`config.mk`:
```
export PLATFORM = ihp-sg13g2
export DESIGN_NAME = uart_rx_flat
export DESIGN_NICKNAME = d
export VERILOG_FILES = /design/src/rtl/uart_pkg.sv /design/src/rtl/uart_rx_if.sv /design/src/rtl/uart_baud_cnt.sv /design/src/rtl/uart_rx.sv /design/src/flat_wrapper.sv
export SDC_FILE = /design/constraint.sdc
export NUM_CORES = 1
export LEC_CHECK = 0
export ABC_AREA = 1
export BUFFER_PORTS_ARGS = -buffer_cell sg13g2_buf_2
export CAP_MARGIN = 20
export CORE_ASPECT_RATIO = 1.5
export CORE_MARGIN = 24
export CORE_UTILIZATION = 55
export CTS_CLUSTER_SIZE = 7
export DETAILED_ROUTE_END_ITERATION = 6
export HOLD_SLACK_MARGIN = 0.1
export PLACE_DENSITY = 0.81
export SYNTH_ARGS = -nofsm -noshare
export SYNTH_HDL_FRONTEND = slang
export SYNTH_SLANG_ARGS = --single-unit
```
`constraint.sdc`:
```
create_clock -name clk -period 1.35 [get_ports clk]
set_input_delay 0.0675 -clock clk [delete_from_list [all_inputs] [get_ports clk]]
set_output_delay 0.0675 -clock clk [all_outputs]
set_load 0.02 [all_outputs]
```
`src/rtl/uart_pkg.sv`:
```
// Shared UART definitions: baud timing, frame geometry and receiver state encoding.
package uart_pkg;

    localparam logic [11:0] BAUD_TIME = 12'hA2C;  // 50 MHz / 19200 baud
    localparam int          DATA_BITS = 8;

    typedef enum logic [1:0] {IDLE, START, DATA, STOP} rx_state_t;

endpackage

```
`src/rtl/uart_rx_if.sv`:
```
// Host-side bundle of the UART receiver: serial line in, byte/flag handshake out.
interface uart_rx_if;
    import uart_pkg::*;

    logic                 rx;
    logic                 clr_rdy;
    logic [DATA_BITS-1:0] rx_data;
    logic                 rx_rdy;
    logic                 frm_err;
    logic                 ovr_err;

    modport master (output rx, clr_rdy, input rx_data, rx_rdy, frm_err, ovr_err);
    modport slave  (input rx, clr_rdy, output rx_data, rx_rdy, frm_err, ovr_err);

endinterface

```
`src/rtl/uart_baud_cnt.sv`:
```
// Free-running baud counter with half-bit and full-bit strobes; wraps on its own at full_bd.
module uart_baud_cnt #(
    parameter int BAUD_TIME = int'(uart_pkg::BAUD_TIME)
) (
    input  logic clk,
    input  logic rst,
    input  logic clr,
    output logic half_bd,
    output logic full_bd
);

    localparam int HALF_BAUD = BAUD_TIME / 2;

    logic [11:0] cnt;

    assign half_bd = (cnt == 12'(HALF_BAUD - 1));
    assign full_bd = (cnt == 12'(BAUD_TIME - 1));

    always_ff @(posedge clk or posedge rst) begin
        if (rst) begin
            cnt <= '0;
        end else if (clr || full_bd) begin
            cnt <= '0;
        end else begin
            cnt <= cnt + 12'd1;
        end
    end

endmodule

```
`src/rtl/uart_rx.sv`:
```
// 8N1 UART receiver: synchronizer, start-bit validation, mid-bit sampling and sticky error flags.
module uart_rx #(
    parameter int BAUD_TIME = int'(uart_pkg::BAUD_TIME)
) (
    input  logic      clk,
    input  logic      rst,
    uart_rx_if.slave  bus
);
    import uart_pkg::*;

    logic                 rx_meta_p0, rx_s_p1, rx_prev_p2;
    logic                 fall;
    logic                 baud_clr, half_bd, full_bd;
    rx_state_t            state;
    logic [3:0]           bit_cnt;
    logic [DATA_BITS-1:0] shreg;
    logic [DATA_BITS-1:0] rx_data_q;
    logic                 rdy_q, frm_q, ovr_q;

    // Synchronizer stage: preset high so reset never looks like a start edge
    always_ff @(posedge clk or posedge rst) begin
        if (rst) begin
            rx_meta_p0 <= 1'b1;
            rx_s_p1    <= 1'b1;
            rx_prev_p2 <= 1'b1;
        end else begin
            rx_meta_p0 <= bus.rx;
            rx_s_p1    <= rx_meta_p0;
            rx_prev_p2 <= rx_s_p1;
        end
    end

    assign fall     = rx_prev_p2 & ~rx_s_p1;
    assign baud_clr = (state == IDLE) || (state == START && half_bd);

    uart_baud_cnt #(.BAUD_TIME(BAUD_TIME)) u_baud (
        .clk     (clk),
        .rst     (rst),
        .clr     (baud_clr),
        .half_bd (half_bd),
        .full_bd (full_bd)
    );

    // Sampling stage: every data bit is fully overwritten before use, so no reset
    always_ff @(posedge clk) begin
        if (state == DATA && full_bd) begin
            shreg <= {rx_s_p1, shreg[DATA_BITS-1:1]};
        end
    end

    always_ff @(posedge clk or posedge rst) begin
        if (rst) begin
            state     <= IDLE;
            bit_cnt   <= '0;
            rx_data_q <= '0;
            rdy_q     <= 1'b0;
            frm_q     <= 1'b0;
            ovr_q     <= 1'b0;
        end else begin
            if (bus.clr_rdy && rdy_q) begin
                rdy_q <= 1'b0;
                frm_q <= 1'b0;
                ovr_q <= 1'b0;
            end
            case (state)
                IDLE: begin
                    if (fall) state <= START;
                end
                START: begin
                    if (half_bd) begin
                        if (rx_s_p1) begin
                            state <= IDLE;
                        end else begin
                            bit_cnt <= '0;
                            state   <= DATA;
                        end
                    end
                end
                DATA: begin
                    if (full_bd) begin
                        bit_cnt <= bit_cnt + 4'd1;
                        if (bit_cnt == 4'(DATA_BITS - 1)) state <= STOP;
                    end
                end
                STOP: begin
                    // Completion overrides a same-cycle clear; that clear also suppresses overrun
                    if (full_bd) begin
                        bit_cnt   <= bit_cnt + 4'd1;
                        rx_data_q <= shreg;
                        rdy_q     <= 1'b1;
                        frm_q     <= ~rx_s_p1;
                        ovr_q     <= ~bus.clr_rdy & (ovr_q | rdy_q);
                        state     <= IDLE;
                    end
                end
                default: state <= IDLE;
            endcase
        end
    end

    assign bus.rx_data = rx_data_q;
    assign bus.rx_rdy  = rdy_q;
    assign bus.frm_err = frm_q;
    assign bus.ovr_err = ovr_q;

endmodule
```
`src/flat_wrapper.sv`:
```
// flat-port wrapper written by rule: the top's interface ports become plain ports
module uart_rx_flat import uart_pkg::*;
#(
    parameter int BAUD_TIME = int'(uart_pkg::BAUD_TIME)
)
  (clk, rst, bus_rx, bus_clr_rdy, bus_rx_data, bus_rx_rdy, bus_frm_err, bus_ovr_err);
  uart_rx_if bus_i ();
  input  logic clk;
  input  logic rst;
  input wire logic [$bits(bus_i.rx)-1:0] bus_rx;
  input wire logic [$bits(bus_i.clr_rdy)-1:0] bus_clr_rdy;
  output wire logic [$bits(bus_i.rx_data)-1:0] bus_rx_data;
  output wire logic [$bits(bus_i.rx_rdy)-1:0] bus_rx_rdy;
  output wire logic [$bits(bus_i.frm_err)-1:0] bus_frm_err;
  output wire logic [$bits(bus_i.ovr_err)-1:0] bus_ovr_err;
  assign bus_i.rx = bus_rx;
  assign bus_i.clr_rdy = bus_clr_rdy;
  assign bus_rx_data = bus_i.rx_data;
  assign bus_rx_rdy = bus_i.rx_rdy;
  assign bus_frm_err = bus_i.frm_err;
  assign bus_ovr_err = bus_i.ovr_err;
  uart_rx #(.BAUD_TIME(BAUD_TIME)) u_core (.clk(clk), .rst(rst), .bus(bus_i));
endmodule
```
Word-level counts from Yosys, hierarchy flattened --
Cells that the tools add are included.
Storage, ports and cells: bits in registers 40
Cells by class: $add $sub $neg 2, equal/unequal tests 13, mux-type cells 21, bitwise gates (word level) 5, reductions and logical operators 11
Operators by type and width (number):
- 12-bit by 1-bit adder with 12-bit output, second input constant | 1
- 12-bit by 11-bit equality test with 1-bit output, second input constant | 1
- 12-bit equality test, second input constant | 1
- 12-bit 2-to-1 mux | 1
- 2-bit 2-to-1 mux | 6
- 4-bit 2-to-1 mux | 3
- 2-bit by 1-bit inequality test with 1-bit output, second input constant | 5
- 1-bit 2-to-1 mux | 9
- 2-bit one-hot mux with 4 select lines | 1
- 4-bit one-hot mux with 2 select lines | 1
- 5-bit AND reduction | 1
- 4-bit by 1-bit adder with 4-bit output, second input constant | 1
- 2-bit equality test, second input constant | 2
- 4-bit by 3-bit equality test with 1-bit output, second input constant | 1
- 2-bit inequality test, second input constant | 2
- 4-bit AND reduction | 1
- 1-bit logical AND | 3
- 1-bit AND | 2
- 2-bit by 1-bit equality test with 1-bit output, second input constant | 1
- 2-bit logical NOT | 1
- 1-bit logical OR | 2
- 1-bit inverter | 2
- 2-bit AND reduction | 1
- 2-bit nonzero test | 1
- other kinds (2) | 2

Depth between registers and ports, before layout --
Gate-level depths: netlist of run 1.
depth after elaboration 5, depth in mapped cells 10

Modules after synthesis --
A second synthesis of run 1 with hierarchy kept.
Second synthesis, totals: cells, all modules 198, area, all modules 3265.9 um^2
By module, submodules not included:
- uart_rx | instances 1, cells each 127, area an instance 2171.8 um^2, sequential area each 1371.7 um^2
- uart_baud_cnt | instances 1, cells each 71, area an instance 1094.1 um^2, sequential area each 587.9 um^2

Worst setup path before layout of run 1 --
No wires, ideal clock.
path type reg-to-reg, start register u_core.u_baud.cnt[0], end register u_core.u_baud.cnt[11], setup time 0.119 ns, data arrival time 0.954 ns, slack 0.277 ns, cell stages (with the launch flop) 8, period minus slack after synthesis 1.073 ns, cells stage by stage dfrbpq_1 > nand2_2 > nor3_2 > nand4_1 > nor3_2 > nand3_1 > nand2_1 > nor2b_2
On the way: word-level cells in the longest chain between the ends 5, elaborated cells between the ends (all ways) 7, those cells by class 1 x add/sub; 2 x eq/ne; 1 x mux; 3 x reduce/logical
Ends and longest elaborated chain:
- from (decl) | line uart_baud_cnt.sv:14 | logic [11:0] cnt;
- from (signal assigned) | line uart_baud_cnt.sv:25 | cnt <= cnt + 12'd1;
- parallel branches: the longest is 4 deep, another holds 12-bit by 1-bit adder with 12-bit output
- 12-bit 2-to-1 mux (*) | line uart_baud_cnt.sv:22 | end else if (clr || full_bd) begin
Every way passes the cells marked *. A chain may end at the register's enable or synchronous reset.

Worst setup path in the final report of run 1 --
start register u_core.u_baud.cnt[1], end register u_core.bit_cnt[2]
On the way: word-level cells in the longest chain between the ends 3, elaborated cells between the ends (all ways) 5, those cells by class 4 x eq/ne; 1 x reduce/logical
Ends and longest elaborated chain:
- 12-bit by 11-bit equality test with 1-bit output / 12-bit equality test (equally long branches) | line uart_baud_cnt.sv:16, uart_baud_cnt.sv:17
- 2-bit by 1-bit inequality test with 1-bit output (no source line)
- 4-bit AND reduction (no source line) (*)
- to (signal assigned) | line uart_rx.sv:81 | bit_cnt <= bit_cnt + 4'd1;
- to (signal assigned) | line uart_rx.sv:88 | bit_cnt <= bit_cnt + 4'd1;
- to (decl) | line uart_rx.sv:15 | logic [3:0] bit_cnt;
Every way passes the cells marked *; elsewhere a longest branch is shown, timed or not.

==> results of run 1 <==
==> cell families after synthesis <==
logic type                after synthesis  synth area share, %
and+or+nand+nor                        92                24.41
DFF                                    40                59.50
buffers and inverters                  38                6.832
AOI/OAI and AO/OA                      29                8.043
xor gates and xnor gates                1               0.4408
muxes                                   1               0.5510
other                                   1               0.2204
==> worst max-delay path, stage by stage, from the launching register on <==
cell and delay, ns:
dfrbpq_1 0.23, nand2_2 0.09, nor2_1 0.10, nand2_1 0.08, nor3_2 0.18, buf_1 0.11
nand2b_2 0.13, nand3_1 0.10, o21ai_1 0.05
==> registers in the layout, indices dropped and copies added, names as in the netlist <==
name,flops
u_core.bus.ovr_err,1
u_core.bus.frm_err,1
u_core.state,2
u_core.bit_cnt,4
u_core.rx_meta_p0,1
u_core.rx_prev_p2,1
u_core.u_baud.cnt,12
u_core.bus.rx_rdy,1
u_core.shreg,8
u_core.rx_s_p1,1
u_core.bus.rx_data,8
==> area by class of cell <==
type,instances,area share (%)
timing repair buffer,36,8.430
inverter,35,5.154
sequential,40,52.02
tie,8,1.541
multi-input combinational,123,29.38
clock buffer,9,3.468
==> where the power goes <==
part / switching [mW] / internal [mW]
combinational: 0.175 / 0.0851
clock: 0.241 / 0.244
sequential: 0.0468 / 1.71
==> Yosys cell counts <==
cell | number | area (sq um)
nand3_1 | 9 | 81.65
nand3b_1 | 1 | 12.70
buf_1 | 1 | 7.258
dfrbpq_1 | 40 | 1960
nand2_2 | 3 | 32.66
buf_4 | 1 | 14.52
nand2b_1 | 3 | 27.22
nand2_1 | 30 | 217.7
tiehi | 1 | 7.258
o21ai_1 | 25 | 226.8
a22oi_1 | 1 | 10.85
inv_1 | 33 | 179.6
nor3_2 | 3 | 48.99
inv_2 | 2 | 14.52
nor2b_1 | 1 | 9.072
mux2_1 | 1 | 18.14
nor2_1 | 18 | 130.6
buf_2 | 1 | 9.072
nor4_1 | 4 | 43.55
xnor2_1 | 1 | 14.52
nand2b_2 | 1 | 14.52
a21oi_1 | 3 | 27.22
nor3_1 | 13 | 117.9
nand4_1 | 5 | 54.43
nor2b_2 | 1 | 12.70
==> cells in the final DEF (no fill, tap or decap), drive strengths merged, types with 3 or more instances in the layout <==
master   n
a21oi    3
buf     43
dfrbpq  40
inv     35
nand2   33
nand2b   4
nand3    9
nand4    5
nor2    18
nor3    16
nor4     4
o21ai   25
tiehi    8
==> layer usage <==
metal	part of all wire, %	up-vias	global-route usage [%]
Metal5	0	-	0
Metal1	-	783	-
Metal3	39	24	6.582
Metal4	2.5	0	0
Metal2	58	587	13.02
==> per-stage QoR <==
step | utilization [%] | cell area (sq um) | power (mW)
floorplan | - | 3344 | 1.966
CTS | 64.85 | 3700 | 2.516
global route | 66.03 | 3767 | 2.618
global placement | 61.99 | 3536 | 2.026
finish | 66.03 | 3767 | 2.501
detailed placement | 61.99 | 3536 | 2.031
==> worst max path at each step <==
stage / end / slack (ns)
floorplan: u_core.u_baud.cnt[11] / 0.28
global placement: u_core.bit_cnt[0] / 0.14
CTS: u_core.bus.rx_data[4] / 0.11
global route: u_core.bit_cnt[2] / -0.003
finish: u_core.bit_cnt[2] / 0.15
detailed placement: u_core.bit_cnt[2] / 0.12
==> repair_timing <==
action,4_1_cts,5_1_grt
endpoints found under the setup margin,0,13
hold endpoints to repair,4,0
setup buffers,0,8
resized for setup,0,2
hold buffers,2,0
==> Flow_metrics.wiki, run 1 <==
{| class="wikitable"
! Metric !! Value
|-
| Lkg Pwr || approximately 130 nW
|-
| Drt first pass iters || 4
|-
| Routed WL per cell || 18.90 um
|-
| Number of antenna violations at the first check in global routing || 0
|-
| Number of antenna diodes || 0
|-
| Initial Util || around 58%
|-
| Startpoint of the worst-slack reg-to-reg timing path || u_core.u_baud.cnt[1]
|-
| Residual overflow from global routing || 0
|-
| Total die area || between 0.015 and 0.02 sq mm
|-
| Horizontal die dimension || between 100 and 150 um
|-
| Clk pin slew, worst setup/hold paths || about 0.040 ns
|-
| Measured slew at the worst slew-check pin || between 0.2 and 0.25 ns
|-
| Multi-input logic area || between 0.001 and 0.0015 sq mm
|-
| Average cell area after synthesis || between 15 and 20 sq um
|-
| Startpoint-to-endpoint class of the critical path || reg2reg
|-
| Endpoint of the worst-slack reg-to-reg timing path || u_core.bit_cnt[2]
|-
| Library cell used as clock root buffer || buf_4
|-
| Fill cell count || 302
|-
| Sequential cell area || 0.001960 sq mm
|-
| Fin. Hold Viols || 0
|-
| Normalized max-slew margin || between 90% and 100%
|-
| Clock skew after layout || between 0.002 and 0.003 ns
|-
| # placed instances || about 230
|-
| Worst vdd ir || ~0.0066 V
|-
| Max_cap viols || 0
|-
| Die span in y || approximately 140 um
|-
| WL Metal2 || roughly 2.8 mm
|-
| Post-layout min period || around 1.2 ns
|-
| Worst setup slack for register-to-register paths || approximately 0.15 ns
|-
| Largest net degree at the start of global routing || 9
|-
| Highest net fanout along the worst path || 8
|-
| Share of post-route cells with drive strength above 1 || 15.14%
|-
| Sequential share of the synthesized area || between 50% and 60%
|-
| Reg2Reg Depth || 8
|-
| Setup violations, final || 0
|-
| Mean number of vias per cell || approximately 5.6
|-
| Status || complete, no violations
|-
| CTS tree || built
|-
| Number of buffers created by CTS || 9
|-
| Count of port buffers added during placement || 14
|-
| Worst setup path startpoint || u_core.u_baud.cnt[1]
|-
| Post-synthesis instance area || roughly 0.0033 sq mm
|-
| Row count || 24
|-
| Least setup slack across all paths after layout || ~0.15 ns
|-
| Tightest Hold Check Type || reg2reg
|-
| Required time at the worst-slack endpoint || roughly 1.4 ns
|-
| TAP cells || 0
|-
| Clock sink count || 40
|-
| Type of destination of the critical path || register
|-
| Core area || 0.005704 sq mm
|-
| Amount of wire on Metal4 after detailed routing || around 120 um
|-
| # nets final || about 260
|-
| Worst hold slack across all endpoints || a little under 0.2 ns
|-
| Hold Crit Depth || 0
|-
| Top achievable clock speed || about 0.83 GHz
|-
| Number of pins with negative max-slew slack in the final report || 0
|-
| Detailed placement HPWL || around 3.6 mm
|-
| Global-route usage over all layers || between 4 and 5%
|-
| I/O pins || 15
|-
| Antenna-violating nets left || 0
|-
| Max-fanout violation count || 0
|-
| Worst Hold Launch || u_core.rx_meta_p0
|-
| Via count of the first global-routing pass || 1398
|-
| Metal3 wire len || 1.849 mm
|-
| Type of element launching the critical path || register
|-
| Pwr Density || ~660 mW/mm^2
|-
| Final weighted congestion in routability-driven placement || 0.4671
|-
| DRC violations left || 0
|-
| First-pass GRT wire length || ~8.0 mm
|-
| Layout overhead on the synthesized area || 14.38%
|-
| Number of design-rule violations left by the first detailed-router iteration || 80
|-
| Vias || 1394
|-
| Depth of the CTS H-tree || 3
|-
| Final cycle utilization of the critical path || 89.02%
|-
| Maximum clock insertion buffer count || 2
|-
| Data arrival time of the worst path || ~1.3 ns
|-
| Count of state elements after synthesis || 40
|-
| Worst min-delay path endpoint || u_core.rx_s_p1
|-
| Wire length after detailed routing || around 4.7 mm
|-
| Number of different library cells in the post-synthesis netlist || 25
|-
| Number of instances in the synthesized netlist || around 200
|-
| Warnings from Yosys || 1
|-
| Total negative slack || 0 ns
|-
| Finished Layout Cells || 251
|-
| Setup slack at placement || between 0.1 and 0.15 ns
|-
| Clk Latency, worst-skew pair || between 0.2 and 0.25 ns
|}
Note: power is estimated with default switching activity, not from simulation.
==> run 2: changes to the inputs <==
--- a/config.mk
+++ b/config.mk
@@ -8,13 +8,15 @@
 export ABC_AREA = 1
 export BUFFER_PORTS_ARGS = -buffer_cell sg13g2_buf_2
 export CAP_MARGIN = 20
+export CELL_PAD_IN_SITES_DETAIL_PLACEMENT = 1
+export CELL_PAD_IN_SITES_GLOBAL_PLACEMENT = 1
 export CORE_ASPECT_RATIO = 1.5
 export CORE_MARGIN = 24
-export CORE_UTILIZATION = 55
+export CORE_UTILIZATION = 47
 export CTS_CLUSTER_SIZE = 7
 export DETAILED_ROUTE_END_ITERATION = 6
 export HOLD_SLACK_MARGIN = 0.1
-export PLACE_DENSITY = 0.81
+export PLACE_DENSITY = 0.85
 export SYNTH_ARGS = -nofsm -noshare
 export SYNTH_HDL_FRONTEND = slang
 export SYNTH_SLANG_ARGS = --single-unit
==> run 2 against run 1 <==
Net effect:
- first-iteration DRC count up 20%
- critical path depth unchanged
- clock power up 4.3%
- die area up 10%
- via count up 4.9%
- sequential share of layout area about the same
- combinational power up 4%
- design area about the same
==> Flow_metrics.wiki, run 2 (synthesis gave the netlist of run 1 again) <==
{| class="wikitable"
! Metric !! Value
|-
| Register with the most flip-flops || u_core.u_baud.cnt
|-
| Layout overhead on the synthesized area || 14.33%
|-
| Depth of the CTS H-tree || 3
|-
| Highest net fanout along the worst path || 8
|-
| DRC violations left || 0
|-
| Clock sink count || 40
|-
| Family with the most delay on the worst path || simple AND/OR/NAND/NOR gates
|-
| Number of design-rule violations left by the first detailed-router iteration || 96
|-
| Finished Layout Cells || 252
|-
| Type of element launching the critical path || register
|-
| Antenna-violating nets left || 0
|-
| Routed WL per cell || around 23 um
|-
| Cell with the most instances on the worst path || inv_1
|-
| Number of pins with negative max-slew slack in the final report || 0
|-
| Mean number of vias per cell || a little under 6
|-
| Max-fanout violation count || 0
|-
| Pwr Density || 673.3 mW/mm^2
|-
| Type of destination of the critical path || register
|-
| Post-layout min period || ~1.2 ns
|-
| Setup violations, final || 0
|-
| Total die area || around 0.018 sq mm
|-
| Share of post-route cells with drive strength above 1 || between 10% and 20%
|-
| Most common library cell in the layout ignoring fill and taps || dfrbpq_1
|-
| Global-route usage over all layers || approximately 4.8%
|-
| Normalized max-slew margin || 90.55%
|-
| Number of antenna diodes || 0
|-
| Vias || roughly 1500
|-
| Status || complete, no violations
|-
| Fill cell count || ~470
|-
| Setup slack at placement || a little under 0.01 ns
|-
| Residual overflow from global routing || 0
|-
| # placed instances || about 240
|-
| Required time at the worst-slack endpoint || between 1 and 1.5 ns
|-
| Lkg Pwr || approximately 170 nW
|-
| Row count || 26
|-
| Startpoint-to-endpoint class of the critical path || reg2reg
|-
| Maximum clock insertion buffer count || 2
|-
| Fin. Hold Viols || 0
|-
| Count of port buffers added during placement || 14
|-
| Clk Latency, worst-skew pair || between 0.2 and 0.25 ns
|-
| Initial Util || 49.16%
|-
| Tightest Hold Check Type || in2async
|-
| Data arrival time of the worst path || 1.30 ns
|-
| Number of buffers created by CTS || 9
|-
| Worst hold slack across all endpoints || approximately 0.19 ns
|-
| Least setup slack across all paths after layout || around 0.13 ns
|-
| Core area || approximately 0.0067 sq mm
|-
| Clock skew after layout || 0.001982 ns
|-
| Die span in y || 150.5 um
|-
| Wire length after detailed routing || 5.710 mm
|-
| Clk pin slew, worst setup/hold paths || 0.04 ns
|-
| Top achievable clock speed || 0.8216 GHz
|-
| First-pass GRT wire length || just over 9 mm
|-
| Flip-flop count of the largest register after layout || 12
|-
| Worst vdd ir || 0.005996 V
|-
| # nets final || around 260
|-
| Combined buffer and inverter count along the critical path || 2
|-
| Final cycle utilization of the critical path || roughly nine tenths
|-
| Measured slew at the worst slew-check pin || about 0.24 ns
|-
| Maximum single-stage delay on the critical path || approximately 0.25 ns
|-
| TAP cells || 0
|-
| Drt first pass iters || 4
|-
| Pwr Total || approximately 2.5 mW
|-
| Detailed placement HPWL || around 4.2 mm
|-
| I/O pins || 15
|-
| Horizontal die dimension || between 100 and 150 um
|-
| Library cell used as clock root buffer || buf_4
|-
| Slowest cell on the critical path || dfrbpq_1
|-
| Via count of the first global-routing pass || approximately 1500
|-
| Final weighted congestion in routability-driven placement || around 0.46
|-
| Most frequent cells in the layout || 40 x dfrbpq_1, 33 x inv_1, 30 x nand2_1
|-
| CTS tree || built
|-
| Largest net degree at the start of global routing || 9
|-
| Max_cap viols || 0
|-
| Number of antenna violations at the first check in global routing || 0
|-
| Critical Path, Cell by Cell || inv_1, nor2_2, inv_1, nor2_1, nand4_1, nand2b_2, nand3_1, o21ai_1
|}
run 2: changes by cell type in the layout (fill, tap and decap cells not counted), sizes merged:
cell,change
buf,+1
run 2: repair_timing:
action                                  in CTS  in global routing
setup buffers                                4                  2
gates resized for setup                      0                  2
endpoints found under the hold margin        4                  0
hold buffers                                 2                  0
endpoints found under the setup margin       1                 11
pin swaps                                    0                  2
run 2: path summary, 6_finish.rpt:
path | startpoint | slack (ns) | depth (start not counted) | to
setup / recovery | u_core.state[0] | 0.13 | 8 | u_core.bit_cnt[1]
hold / removal | rst | 0.19 | 2 | u_core.u_baud.cnt[3]
setup reg to reg | u_core.state[0] | 0.13 | 8 | u_core.bit_cnt[1]
hold reg to reg | u_core.rx_meta_p0 | 0.21 | 0 | u_core.rx_s_p1
max in group asynchronous | rst | 0.86 | 3 | u_core.u_baud.cnt[5]
min in group clk | u_core.rx_meta_p0 | 0.21 | 0 | u_core.rx_s_p1
run 2: final cells by class:
cell class | instances | area (sq um) | share of cell area (%)
tie cells | 8 | 58.06 | 1.542
multi-input cells | 123 | 1110 | 29.49
flip-flops and latches | 40 | 1960 | 52.05
repair buffers | 37 | 312.1 | 8.289
inverters | 35 | 194.1 | 5.157
clock buffers | 9 | 130.6 | 3.470
run 2: power by group:
part           switching, mW  internal [mW]  total, mW
Combinational          0.184         0.0867      0.270
Clock                  0.261          0.244      0.506
Sequential            0.0498           1.71       1.76
run 2: per-stage QoR:
| stage | instance area, sq um | utilization (%) | setup TNS (ns) |
|---|---|---|---|
| final | 3765 | 56.20 | 0 |
| after global routing | 3765 | 56.20 | -0.002708 |
| after CTS | 3741 | 55.85 | 0 |
| after detailed placement | 3549 | 52.98 | 0 |
| after global placement | 3549 | 52.98 | 0 |
| after floorplan | 3344 | - | 0 |
run 2: layer usage:
metal | global-route usage [%] | wire [um]
Metal5 | 0 | 0
Metal4 | 0 | 50
Metal3 | 6.212 | 2171
Metal2 | 14.01 | 3488
==> run 3: changes to the inputs <==
--- a/config.mk
+++ b/config.mk
@@ -5,18 +5,18 @@
 export SDC_FILE = /design/constraint.sdc
 export NUM_CORES = 1
 export LEC_CHECK = 0
-export ABC_AREA = 1
+export ABC_AREA = 0
 export BUFFER_PORTS_ARGS = -buffer_cell sg13g2_buf_2
 export CAP_MARGIN = 20
 export CELL_PAD_IN_SITES_DETAIL_PLACEMENT = 1
 export CELL_PAD_IN_SITES_GLOBAL_PLACEMENT = 1
 export CORE_ASPECT_RATIO = 1.5
 export CORE_MARGIN = 24
-export CORE_UTILIZATION = 47
+export CORE_UTILIZATION = 48
 export CTS_CLUSTER_SIZE = 7
 export DETAILED_ROUTE_END_ITERATION = 6
 export HOLD_SLACK_MARGIN = 0.1
-export PLACE_DENSITY = 0.85
+export PLACE_DENSITY = 0.84
 export SYNTH_ARGS = -nofsm -noshare
 export SYNTH_HDL_FRONTEND = slang
 export SYNTH_SLANG_ARGS = --single-unit
==> run 3 against run 2 <==
Net effect:
- synthesized cell count shrank 21%
- maximum frequency shrank 4.9%
- flip-flop and latch count is the same
- routed wire length shrank 9.2%
- critical path depth shrank 2
- combinational power shrank 3%
- sequential power grew 2%
- die area shrank 2.8%
- non-clock buffer count shrank 2
- power grew 0.56%
- hold slack lost 0.0064 ns
- design area shrank 2.3%
- largest cell class unchanged
==> Flow_metrics.wiki, run 3 <==
{| class="wikitable"
! Metric !! Value
|-
| Layout overhead on the synthesized area || 14.33%
|-
| Measured slew at the worst slew-check pin || between 0.3 and 0.4 ns
|-
| Main area contributors after synthesis || dfrbpq_1 61%, mux2_1 7.9%, nor2_1 4.1%
|-
| Antenna-violating nets left || 0
|-
| Max_cap viols || 0
|-
| Area fraction of the dominant cell type after synthesis || 60.91%
|-
| Residual overflow from global routing || 0
|-
| Normalized max-slew margin || between 80% and 90%
|-
| Global-route usage over all layers || about 4.6%
|-
| Largest net degree at the start of global routing || 9
|-
| Number of instances in the synthesized netlist || 159
|-
| Mean number of vias per cell || between 5 and 6
|-
| First-pass GRT wire length || about 8.4 mm
|-
| Count of port buffers added during placement || 14
|-
| Setup violations, final || 0
|-
| Most frequent cells in the layout || 40 x dfrbpq_1, 18 x nor2_1, 16 x buf_2
|-
| Number of antenna diodes || 0
|-
| Number of antenna violations at the first check in global routing || 0
|-
| RSZ-0062 raised after global routing || false
|-
| Die span in y || 148.3 um
|-
| Share of post-route cells with drive strength above 1 || approximately 15%
|-
| Number of different library cells in the post-synthesis netlist || 26
|-
| Horizontal die dimension || between 100 and 150 um
|-
| List of most frequent post-synthesis cells || 40 x dfrbpq_1, 18 x nor2_1, 14 x mux2_1
|-
| Critical Path, Cell by Cell || nand3_1, buf_1, nor4_2, nand4_1, xor2_1, nor2_1
|-
| Tightest Hold Check Type || in2async
|-
| Clk pin slew, worst setup/hold paths || approximately 0.04 ns
|-
| Via count of the first global-routing pass || 1325
|-
| Top-count cell post-synth || dfrbpq_1
|-
| Wire length after detailed routing || 5.184 mm
|-
| Depth of the CTS H-tree || 3
|-
| Lkg Pwr || ~160 nW
|-
| Max-fanout violation count || 0
|-
| Required time at the worst-slack endpoint || between 1 and 1.5 ns
|-
| Clock sink count || 40
|-
| Reg2Reg Depth || 6
|-
| # nets final || 212
|-
| Vias || 1227
|-
| Post-synthesis instance area || 0.003217 sq mm
|-
| Detailed placement HPWL || 4.023 mm
|-
| Routed WL per cell || roughly 25 um
|-
| Total negative slack || 0 ns
|-
| Number of buffers created by CTS || 9
|-
| Pwr Density || ~700 mW/mm^2
|-
| Number of pins with negative max-slew slack in the final report || 0
|-
| Row count || 25
|-
| Count of state elements after synthesis || 40
|-
| Status || complete, no violations
|-
| I/O pins || 15
|-
| Startpoint-to-endpoint class of the critical path || reg2reg
|-
| Post-layout instance area || approximately 0.0037 sq mm
|-
| Warnings from Yosys || 1
|-
| Dpl cell area || roughly 0.0035 sq mm
|-
| Worst setup slack for register-to-register paths || between 0.06 and 0.07 ns
|-
| Type of destination of the critical path || register
|-
| Initial Util || between 50% and 60%
|-
| Type of element launching the critical path || register
|-
| Endpoint of the worst-slack reg-to-reg timing path || u_core.u_baud.cnt[11]
|-
| Leading area contributor after synthesis || dfrbpq_1
|-
| Family with the most delay on the worst path || simple AND/OR/NAND/NOR gates
|-
| Most common library cell in the layout ignoring fill and taps || dfrbpq_1
|-
| Library cell used as clock root buffer || buf_4
|-
| Final weighted congestion in routability-driven placement || 0.4503
|-
| Data arrival time of the worst path || approximately 1.4 ns
|-
| Post-cts gate resize count || 0
|-
| TAP cells || 0
|-
| Drt first pass iters || 4
|-
| Final cycle utilization of the critical path || between 90% and 100%
|-
| Flip-flop count of the largest register after layout || 12
|-
| Leading register cell type out of synthesis || dfrbpq_1
|-
| Slowest cell on the critical path || dfrbpq_1
|-
| Clk Latency, worst-skew pair || 0.22 ns
|-
| Startpoint of the worst-slack reg-to-reg timing path || u_core.u_baud.cnt[0]
|-
| Average cell area after synthesis || around 20 sq um
|-
| Top achievable clock speed || between 0.7 and 0.8 GHz
|-
| Maximum single-stage delay on the critical path || around 0.25 ns
|-
| Core area || 0.006305 sq mm
|-
| Register with the most flip-flops || u_core.u_baud.cnt
|-
| Number of design-rule violations left by the first detailed-router iteration || 64
|-
| Sequential share of the synthesized area || about three fifths
|-
| Fin. Hold Viols || 0
|-
| CTS tree || built
|-
| Highest net fanout along the worst path || 7
|-
| Combined buffer and inverter count along the critical path || 1
|-
| Clock skew after layout || roughly 0.007 ns
|-
| Worst vdd ir || 0.003835 V
|-
| Total die area || 0.01703 sq mm
|-
| Post-layout min period || between 1 and 1.5 ns
|-
| DRC violations left || 0
|-
| Maximum clock insertion buffer count || 2
|}
## run 3: worst reg2reg max path, stage by stage (launching register included)
cell and delay (ns):
dfrbpq_1 0.25, nand3_1 0.17, buf_1 0.12, nor4_2 0.21, nand4_1 0.19, xor2_1 0.14
nor2_1 0.07
## run 3: logic make-up (layout without fill, tap and decap cells)
group | after synthesis | after routing | share of synthesized area, %
buffers and inverters | 13 | 53 | 2.651
xor gates and xnor gates | 11 | 11 | 4.963
AOI/OAI and AO/OA | 15 | 15 | 4.681
and+or+nand+nor | 64 | 64 | 18.05
muxes | 15 | 15 | 8.517
DFF | 40 | 40 | 60.91
other | 1 | 8 | 0.2256
## run 3: power by group
part | total (mW) | internal (mW) | switching [mW]
combinational | 0.261 | 0.112 | 0.149
sequential | 1.80 | 1.74 | 0.0613
clock | 0.491 | 0.244 | 0.247
total | 2.55 | 2.09 | 0.457
## run 3: stage by stage
stage,hold WS (ns),total power [mW],setup slack (ns),instances,util [%]
after floorplan,0.1183,1.982,0.1272,166,-
after global placement,0.1774,2.061,0.1746,194,55.51
after detailed placement,0.1782,2.071,0.09386,194,55.51
after CTS,0.1867,2.565,0.07925,205,58.10
after global routing,0.1871,2.649,0.004940,206,58.33
final,0.1841,2.549,0.06967,206,58.33
## run 3: metal layers
metal / wire length (um) / vias up / global-route usage [%]
Metal1: - / 662 / -
Metal2: 3170 / 544 / 12.93
Metal3: 1864 / 21 / 6.238
Metal4: 149 / 0 / 0
Metal5: 0 / - / 0
## run 3: area by class of cell
type,count,area [sq um]
sequential,40,1960
clock buffer,9,130.6
multi-input combinational,105,1165
fill,398,2627
inverter,9,48.99
timing repair buffer,35,315.7
tie,8,58.06
## run 3: what timing repair did
item,CTS,global route
hold buffers,2,0
endpoints found under the hold margin,2,0
setup buffers,0,1
endpoints found under the setup margin,0,1
## run 3: worst max-delay path by stage
| stage | startpoint | endpoint | slack [ns] | cells after the start |
|---|---|---|---|---|
| final | u_core.u_baud.cnt[0] | u_core.u_baud.cnt[11] | 0.07 | 6 |
| after CTS | u_core.u_baud.cnt[0] | u_core.u_baud.cnt[11] | 0.08 | 6 |
| after global routing | u_core.u_baud.cnt[0] | u_core.u_baud.cnt[11] | 0.005 | 6 |
| after detailed placement | u_core.u_baud.cnt[0] | u_core.u_baud.cnt[11] | 0.09 | 6 |
| after floorplan | u_core.u_baud.cnt[0] | u_core.bus.rx_data[0] | 0.13 | 5 |
| after global placement | u_core.u_baud.cnt[3] | u_core.bus.ovr_err | 0.17 | 6 |
